**config.mk**
```make
export PLATFORM = ihp-sg13g2
export DESIGN_NAME = fifo_ctrl
export DESIGN_NICKNAME = d
export VERILOG_FILES = /design/src/rtl/fifo_ctrl.sv
export SDC_FILE = /design/constraint.sdc
export NUM_CORES = 1
export LEC_CHECK = 0
export CORE_AREA = 20 20 83 86
export CTS_CLUSTER_DIAMETER = 50
export CTS_CLUSTER_SIZE = 6
export DETAILED_ROUTE_END_ITERATION = 10
export DIE_AREA = 0 0 103 106
export DONT_BUFFER_PORTS = 1
export GPL_ROUTABILITY_DRIVEN = 1
export MAX_ROUTING_LAYER = Metal4
export PLACE_DENSITY = 0.66
export SLEW_MARGIN = 20
export SYNTH_ARGS = -nofsm -noshare
export SYNTH_HDL_FRONTEND = slang
export SYNTH_SLANG_ARGS = --single-unit
```
**constraint.sdc**
```tcl
create_clock -name clk -period 1.15 [get_ports clk]
set_clock_uncertainty 0.05 [all_clocks]
set_input_delay 0.115 -clock clk [delete_from_list [all_inputs] [get_ports clk]]
set_output_delay 0.115 -clock clk [all_outputs]
set_load 0.01 [all_outputs]
```
**src/rtl/fifo_ctrl.sv**
```systemverilog
// rtl/fifo_ctrl.sv - occupancy, pointer and shift control for a shift-register FIFO
// Optional sticky error flags err_overflow/err_underflow: define FIFO_CTRL_ERR_EN.
module fifo_ctrl #(
  parameter int DEPTH = 8,
  parameter int CW    = $clog2(DEPTH + 1)
) (
  input  logic             clk,
  input  logic             res,
  input  logic             push,
  input  logic             pop,
  output logic             shift_in,
  output logic             shift_out,
  output logic [DEPTH-1:0] in_pointer,
  output logic [DEPTH-1:0] before_in_pointer,
  output logic             full,
  output logic             empty,
`ifdef FIFO_CTRL_ERR_EN
  output logic             err_overflow,
  output logic             err_underflow,
`endif
  output logic [CW-1:0]    count
);

  logic          push_ok;
  logic          pop_ok;
  logic [CW-1:0] count_next;

  // Only a clean 1 counts as a request; X/Z on the handshake never shifts.
  assign push_ok = (push === 1'b1);
  assign pop_ok  = (pop === 1'b1);

  // A full FIFO still accepts a write when the head leaves in the same cycle.
  assign shift_in  = ~res & push_ok & (~full | pop_ok);
  assign shift_out = ~res & pop_ok & ~empty;

  always_comb begin
    count_next = count;
    if (shift_in & ~shift_out)
      count_next = count + 1'b1;
    else if (shift_out & ~shift_in)
      count_next = count - 1'b1;
  end

  // Flags and pointers are decoded from count_next so they line up with count.
  always_ff @(posedge clk) begin
    if (res) begin
      count             <= '0;
      full              <= 1'b0;
      empty             <= 1'b1;
      in_pointer        <= DEPTH'(1);
      before_in_pointer <= '0;
    end else begin
      count             <= count_next;
      full              <= (count_next == CW'(DEPTH));
      empty             <= (count_next == '0);
      in_pointer        <= DEPTH'(1) << count_next;
      before_in_pointer <= (count_next == '0) ? '0 : (DEPTH'(1) << (count_next - 1'b1));
    end
  end

`ifdef FIFO_CTRL_ERR_EN
  always_ff @(posedge clk) begin
    if (res) begin
      err_overflow  <= 1'b0;
      err_underflow <= 1'b0;
    end else begin
      if (push_ok & full & ~pop_ok)
        err_overflow <= 1'b1;
      if (pop_ok & empty)
        err_underflow <= 1'b1;
    end
  end
`endif

endmodule

```
# After elaboration in Yosys (flattened, before gate mapping)
# Index checks and enable logic that the tools add are counted.
[op_classes]
n_addsub = 3
n_eq_ne = 3
shifts = 2
n_mux = 2
n_bitwise = 12
reduce_logical = 2
[ops]
columns = ["operator", "n"]
rows = [
  ["1-bit by 4-bit << shifter with 8-bit output, first input constant", 2],
  ["4-bit 2-to-1 mux", 2],
  ["4-bit by 1-bit subtractor with 4-bit output, second input constant", 2],
  ["1-bit AND", 6],
  ["1-bit inverter", 5],
  ["4-bit by 1-bit adder with 4-bit output, second input constant", 1],
  ["4-bit equality test, second input constant", 1],
  ["4-bit logical NOT", 1],
  ["1-bit case equality test, second input constant", 2],
  ["2-bit OR reduction", 1],
  ["1-bit OR", 1],
]
[totals]
regBits = 22
elab_cells = 29

# Depth between registers and ports, before layout
# Gate-level depths: netlist (run 1).
[depth]
ltp_word = 9
ltp_mapped = 7

# Worst setup path before layout (run 1)
# No wires, ideal clock.
[synth_path]
kind = "reg2reg"
start = "register count[0]"
end = "register before_in_pointer[3]"
setup_time_ns = 0.131
t_arrival_ns = 0.940
slack_ns = 0.029
stages_incl_launch_ff = 7
path_buffers = 1
cell_sequence = "dfrbpq_1 buf_16 or3_1 nor4_2 a21oi_2 xnor2_1 nor3_1"
[synth_between]
elab_chain_cells = 5
elab_cells_between_ends = 8
classes_between = "add/sub (3); shift (1); mux (2); reduce/logical (2)"
[synth_rtl]
columns = ["element", "line_no", "source"]
rows = [
  ["from (decl)", "21", "output logic [CW-1:0] count"],
  ["from (signal assigned)", "53", "count <= count_next;"],
  ["4-bit by 1-bit subtractor with 4-bit output", "41", "count_next = count - 1'b1;"],
  ["4-bit 2-to-1 mux", "40", "else if (shift_out & ~shift_in)"],
  ["4-bit 2-to-1 mux *", "38", "if (shift_in & ~shift_out)"],
  ["4-bit by 1-bit subtractor with 4-bit output or 4-bit logical NOT (tied branches)", "57", "before_in_pointer <= (count_next == '0) ? '0 : (DEPTH'(1) << (count_next - 1'b1));"],
  ["1-bit by 4-bit << shifter with 8-bit output or 2-bit OR reduction (tied branches)", "--", ""],
  ["to (signal assigned)", "57", ""],
  ["to (decl)", "14", "output logic [DEPTH-1:0] before_in_pointer,"],
]
# Mark *: on every way between the ends. The rest lies on a longest branch, timed or not.
# A chain may end at the register's enable or synchronous reset.

# Final worst setup path (run 1)
[layout_path]
start = "register empty"
end = "register before_in_pointer[5]"
[layout_between]
elab_chain_cells = 7
elab_cells_between_ends = 11
classes_between = "add/sub (1); shift (1); mux (2); bitwise (5); reduce/logical (2)"
[layout_rtl]
columns = ["element", "line_no", "source"]
rows = [
  ["from (decl)", "16", "output logic empty,"],
  ["from (signal assigned)", "55", "empty <= (count_next == '0);"],
  ["1-bit inverter *", "34", "assign shift_out = ~res & pop_ok & ~empty;"],
  ["1-bit AND *", "34", ""],
  ["1-bit AND or 1-bit inverter (tied branches)", "40, 38", ""],
  ["4-bit 2-to-1 mux or 1-bit AND (tied branches)", "40, 38", ""],
  ["4-bit 2-to-1 mux *", "38", ""],
  ["4-bit by 1-bit subtractor with 4-bit output or 4-bit logical NOT (tied branches)", "57", ""],
  ["1-bit by 4-bit << shifter with 8-bit output or 2-bit OR reduction (tied branches)", "--", ""],
]
# Marked as above.

==> summary.txt, run 1 <==
CP dominant cell by count: buf_1
Share of cells above drive strength 1: 19.61%
Metal4 wire length: 135 um
Share of power burned in combinational logic: 11.6%
Die Span X: 103 um
# fillers: 207
Grt total ovfl: 0
WP data required: 1170 ps
Worst path arrival time: 1210 ps
Clk Latency, worst-skew pair: 200 ps
Mux cell area share after synthesis: 1.065%
DR pass1 iterations: 4
RSZ-0062 raised after global routing: true
Cell Chain, Critical Path: nor2b_2, buf_1, nand3_1, nand2_1, a22oi_1, buf_1, nor3_2
Cell Area, Placed: 1992 sq um
Crit. End Element: flop
TritonCTS clock tree: done
Fin. max-slew vios: 0
Fin. Hold Viols: 0
R2R Setup Slk: -40 ps
Largest net degree at the start of global routing: 9
Worst reg2reg endpoint: before_in_pointer[5]$_SDFF_PP0_
Pins over their fanout limit: 0
Outcome: finished, violations left
1st-iter DRT viols: 86
Yosys warnings: 1
Core footprint: 3774 sq um
Initial core utilization: 49.66%
Worst-path fanout max: 7
Power density over cell area: 639.2 nW/um^2
Post-route cell area: 2275 sq um
Initial antenna violation count: 0
Drt drc: 0
Xor-xnor portion of the synthesized cell area: 3.098%
Crit start category: flop
Post-DP HPWL: 2487 um
Cts bufs inserted: 5
Area of the multi-input gates: 756.6 sq um
Commonest cells after routing, fill and taps aside: tiehi, buf_1, dfrbpq_1, nor2_1
Die ar.: 10920 sq um
Syn-to-layout area delta: 21.39%
Port-buffer cells: 0
Vias in the first global route: 798
Failing checks: negative setup slack
Metal2 WL: 1861 um
Critical Path End: before_in_pointer[5]$_SDFF_PP0_
Synth Instances: 104
Part of the cycle the worst path needs: 103.2%
Post-DRT Antenna Nets: 0
Fmax: 0.8429 GHz
Final wirelength: 3507 um
Finish-stage setup viols: 8
Clock network fraction of total power: 17.3%
First-pass GRT wire length: 4989 um
Crit-path slowest cell: dfrbpq_2
CTS clock-pin slew for the worst setup and hold paths: 80 ps
Antenna cells: 0
Min-delay worst type: input port to flop
Post-Syn Area: 1874 sq um
CTS Buffer Depth: 2
Die height: 106 um
Post-synthesis cell type count: 29
FP Rows: 16
Peak supply drop: 3.647 mV
Number of H-tree levels: 2
Power consumption: 1.454 mW
CP startpoint: empty$_SDFF_PP1_
Post-synthesis simple-gate area fraction: 25.85%
WL Metal3: 1510 um
Seq/Total Area, Yosys: 54.89%
GRT Util Overall: 6.091%
Most used DFF post-synth: dfrbpq_1
Average wire per standard cell: 22.92 um
Cell leakage power: 102.5 nW
Drt via density: 5.725
Worst r2r src: empty$_SDFF_PP1_
Commonest non-fill, non-tap cell in the layout: tiehi
CP Class: flop to flop
Tap cells: 0
FF+latch count, synth: 21
Main combinational cell family by area after synthesis: simple AND/OR/NAND/NOR gates
Final hold slack: 117.6 ps
FF+latch area: 1036 sq um
Clk root buf: buf_2
Fin crit period: 1186 ps
Gpl congestion: 0.6226
FF-to-FF path depth: 7
Internal power: 1.183 mW
Nets: 156
CP max stage delay: 210 ps
Least-Margin Pin Slew: 265.5 ps
Switch Pwr: 271.5 uW
Max Cap Viol: 0
Clock sink total: 21
# IOs: 28
Compound-Gate Fraction of Synth Area: 7.934%
Worst relative slew slack: 89.41%
Worst setup margin: -36.38 ps
Mean area per synthesized cell: 18.02 sq um
Sequential power share: 71.0%
Vias: 876
Switching Fraction: 18.67%
-- timing repair --
action,CTS,global route
hold buffers,2,0
endpoints found under the hold margin,4,0
setup endpoints to repair,4,14
pin swaps,3,15
cloned,0,0
setup buffers,5,10
gates resized for setup,4,14
-- flip-flops by register name (all words and copies together) (netlist names) --
signal / cells
count: 4
full: 1
empty: 1
in_pointer: 7
before_in_pointer: 8
-- Yosys cell counts, types with 2 or more instances --
cell type,n,area share [%]
nand3_1,3,1.5
a22oi_1,2,1.2
nand2_1,5,1.9
nor4_2,2,2.3
o21ai_1,4,1.9
nor2b_1,2,0.97
inv_1,6,1.7
nand2b_1,3,1.5
nor3_1,11,5.3
nand4_1,3,1.7
buf_2,2,0.97
or3_1,2,1.4
dfrbpq_1,21,55
a21oi_1,7,3.4
xnor2_1,4,3.1
nor2_1,14,5.4
-- worst min path at each step --
stage                     startpoint                         endpoint  slack, ps  cells after the start
after CTS                        res  before_in_pointer[7]$_SDFF_PP0_         90                      2
after global placement           res              count[3]$_SDFF_PP0_        130                      1
after global routing             res  before_in_pointer[7]$_SDFF_PP0_        110                      2
after floorplan                  res              count[1]$_SDFF_PP0_        190                      2
after detailed placement         res              count[1]$_SDFF_PP0_        130                      1
final                            res                  full$_SDFF_PP0_        120                      2
-- power groups by stage --
stage          registers [mW]  clock network (mW)  logic [mW]
6_report                 1.03               0.252       0.169
5_1_grt                  1.03               0.287       0.184
4_1_cts                  1.03               0.263       0.134
3_5_place_dp             1.05                   0       0.123
3_3_place_gp             1.05                   0       0.122
2_1_floorplan            1.05                   0       0.110
-- layout make-up --
class | count | area share (%)
Timing Repair Buffer | 26 | 10.29
Clock buffer | 5 | 1.994
Clock inverter | 3 | 0.7177
Inverter | 6 | 1.515
Multi-Input combinational cell | 71 | 33.25
Tie cell | 21 | 6.699
Sequential cell | 21 | 45.53
-- stage by stage --
step	utilization, %	setup WS (ps)	TNS [ps]	std cells
floorplan	-	28.67	0	124
global placement	52.79	-32.02	-62.52	128
detailed placement	52.79	-22.92	-27.69	128
CTS	56.49	-11.77	-20.44	143
global route	60.29	-87.07	-758.7	153
finish	60.29	-36.38	-91.88	153
-- per-layer routing --
metal | vias up | share of wire [%] | GRT usage, %
Metal1 | 450 | - | -
Metal2 | 395 | 53 | 11.08
Metal3 | 31 | 43 | 6.880
Metal4 | 0 | 3.8 | 0
Metal5 | - | 0 | -
-- critical path, delay by kind of cell (launching register included) --
| kind | cells | cell delay (ps) |
|---|---|---|
| simple gates | 4 | 370 |
| flops | 1 | 210 |
| compound gates | 1 | 180 |
| buf+inv | 2 | 240 |
-- cell families after synthesis --
| family | after synthesis |
|---|---|
| AOI/OAI and AO/OA | 15 |
| xor gates and xnor gates | 4 |
| buffers and inverters | 11 |
| DFF | 21 |
| muxes | 1 |
| other | 1 |
| and+or+nand+nor | 51 |
(Power assumes the default switching activity.)
==> inputs of run 2 (changes only) <==
--- a/config.mk
+++ b/config.mk
@@ -5,6 +5,7 @@
 export SDC_FILE = /design/constraint.sdc
 export NUM_CORES = 1
 export LEC_CHECK = 0
+export ABC_AREA = 1
 export CORE_AREA = 20 20 83 86
 export CTS_CLUSTER_DIAMETER = 50
 export CTS_CLUSTER_SIZE = 6
@@ -13,7 +14,6 @@
 export DONT_BUFFER_PORTS = 1
 export GPL_ROUTABILITY_DRIVEN = 1
 export MAX_ROUTING_LAYER = Metal4
-export PLACE_DENSITY = 0.66
 export SLEW_MARGIN = 20
 export SYNTH_ARGS = -nofsm -noshare
 export SYNTH_HDL_FRONTEND = slang
==> summary.txt, run 2 <==
Power consumption: 1.463 mW
Nets: 153
Mean area per synthesized cell: 17.11 sq um
Top cells by count, synth: dfrbpq_1, nand2_1, nor3_1, inv_1, nand3_1
Final wirelength: 2989 um
Post-DRT Antenna Nets: 0
Share of power burned in combinational logic: 11.9%
Synth Instances: 100
Kind of cell adding the most delay to the critical path: simple AND/OR/NAND/NOR gates
Seq/Total Area, Yosys: 60.13%
FF-to-FF path depth: 10
Min-delay src: res
Worst reg2reg endpoint: before_in_pointer[0]$_SDFF_PP0_
CP max stage delay: 210 ps
Power density over cell area: 639.2 nW/um^2
Drt via density: 4.760
Least-Margin Pin Slew: 155.3 ps
Fin. max-slew vios: 0
Tap cells: 0
DR pass1 iterations: 4
Max reg flops: 8
Non-filler instance count after layout: 150
Finish-stage setup viols: 8
Worst-path fanout max: 8
Worst hold stages: 4
Worst setup margin: -20.70 ps
Cell leakage power: 100.9 nW
Fmax: 0.8542 GHz
Most flop-heavy register: before_in_pointer
Cts bufs inserted: 5
Most used DFF post-synth: dfrbpq_1
Peak supply drop: 4.354 mV
Pins over their fanout limit: 0
Post-DP HPWL: 2091 um
TritonCTS clock tree: done
Fin crit period: 1171 ps
Cell Area, Placed: 1909 sq um
# fillers: 214
Vias: 714
Worst path arrival time: 1180 ps
Largest net degree at the start of global routing: 9
Crit start category: flop
Switching Fraction: 18.85%
1st-iter DRT viols: 31
WP data required: 1160 ps
FF+latch count, synth: 21
Clock sink total: 21
Die height: 106 um
Biggest regs: before_in_pointer x8, in_pointer x7, count x4
Yosys top cell area share: 60.13%
Core footprint: 3774 sq um
GRT Util Overall: 5.401%
Die ar.: 10920 sq um
R2R Setup Slk: -20 ps
Internal power: 1.187 mW
Post-Syn Area: 1711 sq um
Fin. Hold Viols: 0
Synth area leader: dfrbpq_1
Clock network fraction of total power: 17.2%
Commonest cells after routing, fill and taps aside: tiehi, dfrbpq_1, nand2_2, nor3_2, buf_1
# IOs: 28
CP Class: flop to flop
Antenna cells: 0
Post-route cell area: 2288 sq um
Worst relative slew slack: 93.81%
Share of cells above drive strength 1: 36.67%
Clk Latency, worst-skew pair: 190 ps
FP Rows: 16
Part of the cycle the worst path needs: 101.8%
Switch Pwr: 275.6 uW
Drt drc: 0
Post-synthesis cell type count: 20
Worst r2r src: empty$_SDFF_PP1_
Initial core utilization: 45.34%
Placed Cells incl. Taps: 129
CTS clock-pin slew for the worst setup and hold paths: 70 ps
Top cells by area, synth: dfrbpq_1, nand2_1, nor3_1
Grt total ovfl: 0
Port-buffer cells: 0
Gpl congestion: 0.6027
Average wire per standard cell: 19.93 um
Commonest non-fill, non-tap cell in the layout: tiehi
Crit-path slowest cell: dfrbpq_2
Clk root buf: buf_2
Syn-to-layout area delta: 33.72%
Die Span X: 103 um
Yosys warnings: 1
Cell Chain, Critical Path: inv_4, nand2_2, nor2_2, nand2_2, inv_4, nand3_1, nand3_1, nand2_2, buf_8, nor3_2
Fin util: 60.62%
Sequential power share: 70.9%
Initial antenna violation count: 0
Endpoint of the worst hold path: before_in_pointer[3]$_SDFF_PP0_
CTS Buffer Depth: 2
Vias in the first global route: 696
Crit. End Element: flop
First-pass GRT wire length: 4312 um
Outcome: finished, violations left
Number of H-tree levels: 2
Min-delay worst type: input port to flop
RSZ-0062 raised after global routing: true
Max Cap Viol: 0
WP buf/inv: 3
CP dominant cell by count: nand2_2
Failing checks: negative setup slack
Pre-CTS setup slack: -17.14 ps
Most frequent cell after synthesis: dfrbpq_1
[run 2: kinds of logic after synthesis]
kind of cell	count (synthesis)	synth area share, %
AOI/OAI and AO/OA	1	0.5302
xor gates and xnor gates	1	0.8484
buffers and inverters	16	6.999
DFF	21	60.13
other	1	0.4242
and+or+nand+nor	60	31.07
[run 2: worst max-delay path by stage]
stage / start / end / slack [ps] / cells past startpoint
floorplan: empty$_SDFF_PP1_ / before_in_pointer[4]$_SDFF_PP0_ / 50 / 10
global placement: empty$_SDFF_PP1_ / in_pointer[5]$_SDFF_PP0_ / 20 / 10
finish: empty$_SDFF_PP1_ / before_in_pointer[0]$_SDFF_PP0_ / -20 / 10
CTS: empty$_SDFF_PP1_ / before_in_pointer[5]$_SDFF_PP0_ / -10 / 12
detailed placement: count[0]$_SDFF_PP0_ / full$_SDFF_PP0_ / -20 / 8
global route: full$_SDFF_PP0_ / in_pointer[4]$_SDFF_PP0_ / -120 / 8
[run 2: layout make-up]
cell class                      instances  area (sq um)  area share (%)
Inverter                               14         96.16           4.203
Multi-Input combinational cell         62         696.7           30.45
Timing Repair Buffer                   24         246.8           10.79
Sequential cell                        21          1034           45.20
Clock buffer                            5         45.36           1.983
Clock inverter                          3         16.33          0.7137
Tie cell                               21         152.4           6.661
[run 2: per-stage QoR]
stage / hold slack (ps) / setup TNS, ps
final: 104.9 / -74.88
after global routing: 93.05 / -1719
after CTS: 1.557 / -35.18
after detailed placement: 128.3 / -21.11
after global placement: 125.7 / 0
after floorplan: 120.9 / 0
[run 2: repair_timing]
item,in CTS,in global routing
resized for setup,5,33
setup buffers,1,9
endpoints found under the hold margin,3,3
endpoints found under the setup margin,13,19
pin swaps,0,19
hold buffers,2,1
[run 2: routing by layer]
metal | track usage, % | wire [um] | up-vias
Metal2 | 10.67 | 1831 | 302
Metal4 | 0.04598 | 28 | 0
Metal3 | 5.464 | 1129 | 6
Metal5 | - | 0 | -
Metal1 | - | - | 406
[run 2: worst register-to-register path, delay by kind of cell (launching register included)]
| kind | cells | stage delay, ps |
|---|---|---|
| buf+inv | 3 | 190 |
| flops | 1 | 210 |
| simple gates | 7 | 590 |
[run 2: power by group through the flow]
| stage | Combinational, mW | Sequential [mW] | Clock, mW |
|---|---|---|---|
| final | 0.174 | 1.04 | 0.252 |
| after global routing | 0.191 | 1.04 | 0.294 |
| after CTS | 0.126 | 1.04 | 0.265 |
| after detailed placement | 0.116 | 1.05 | 0 |
| after global placement | 0.114 | 1.05 | 0 |
| after floorplan | 0.0910 | 1.05 | 0 |
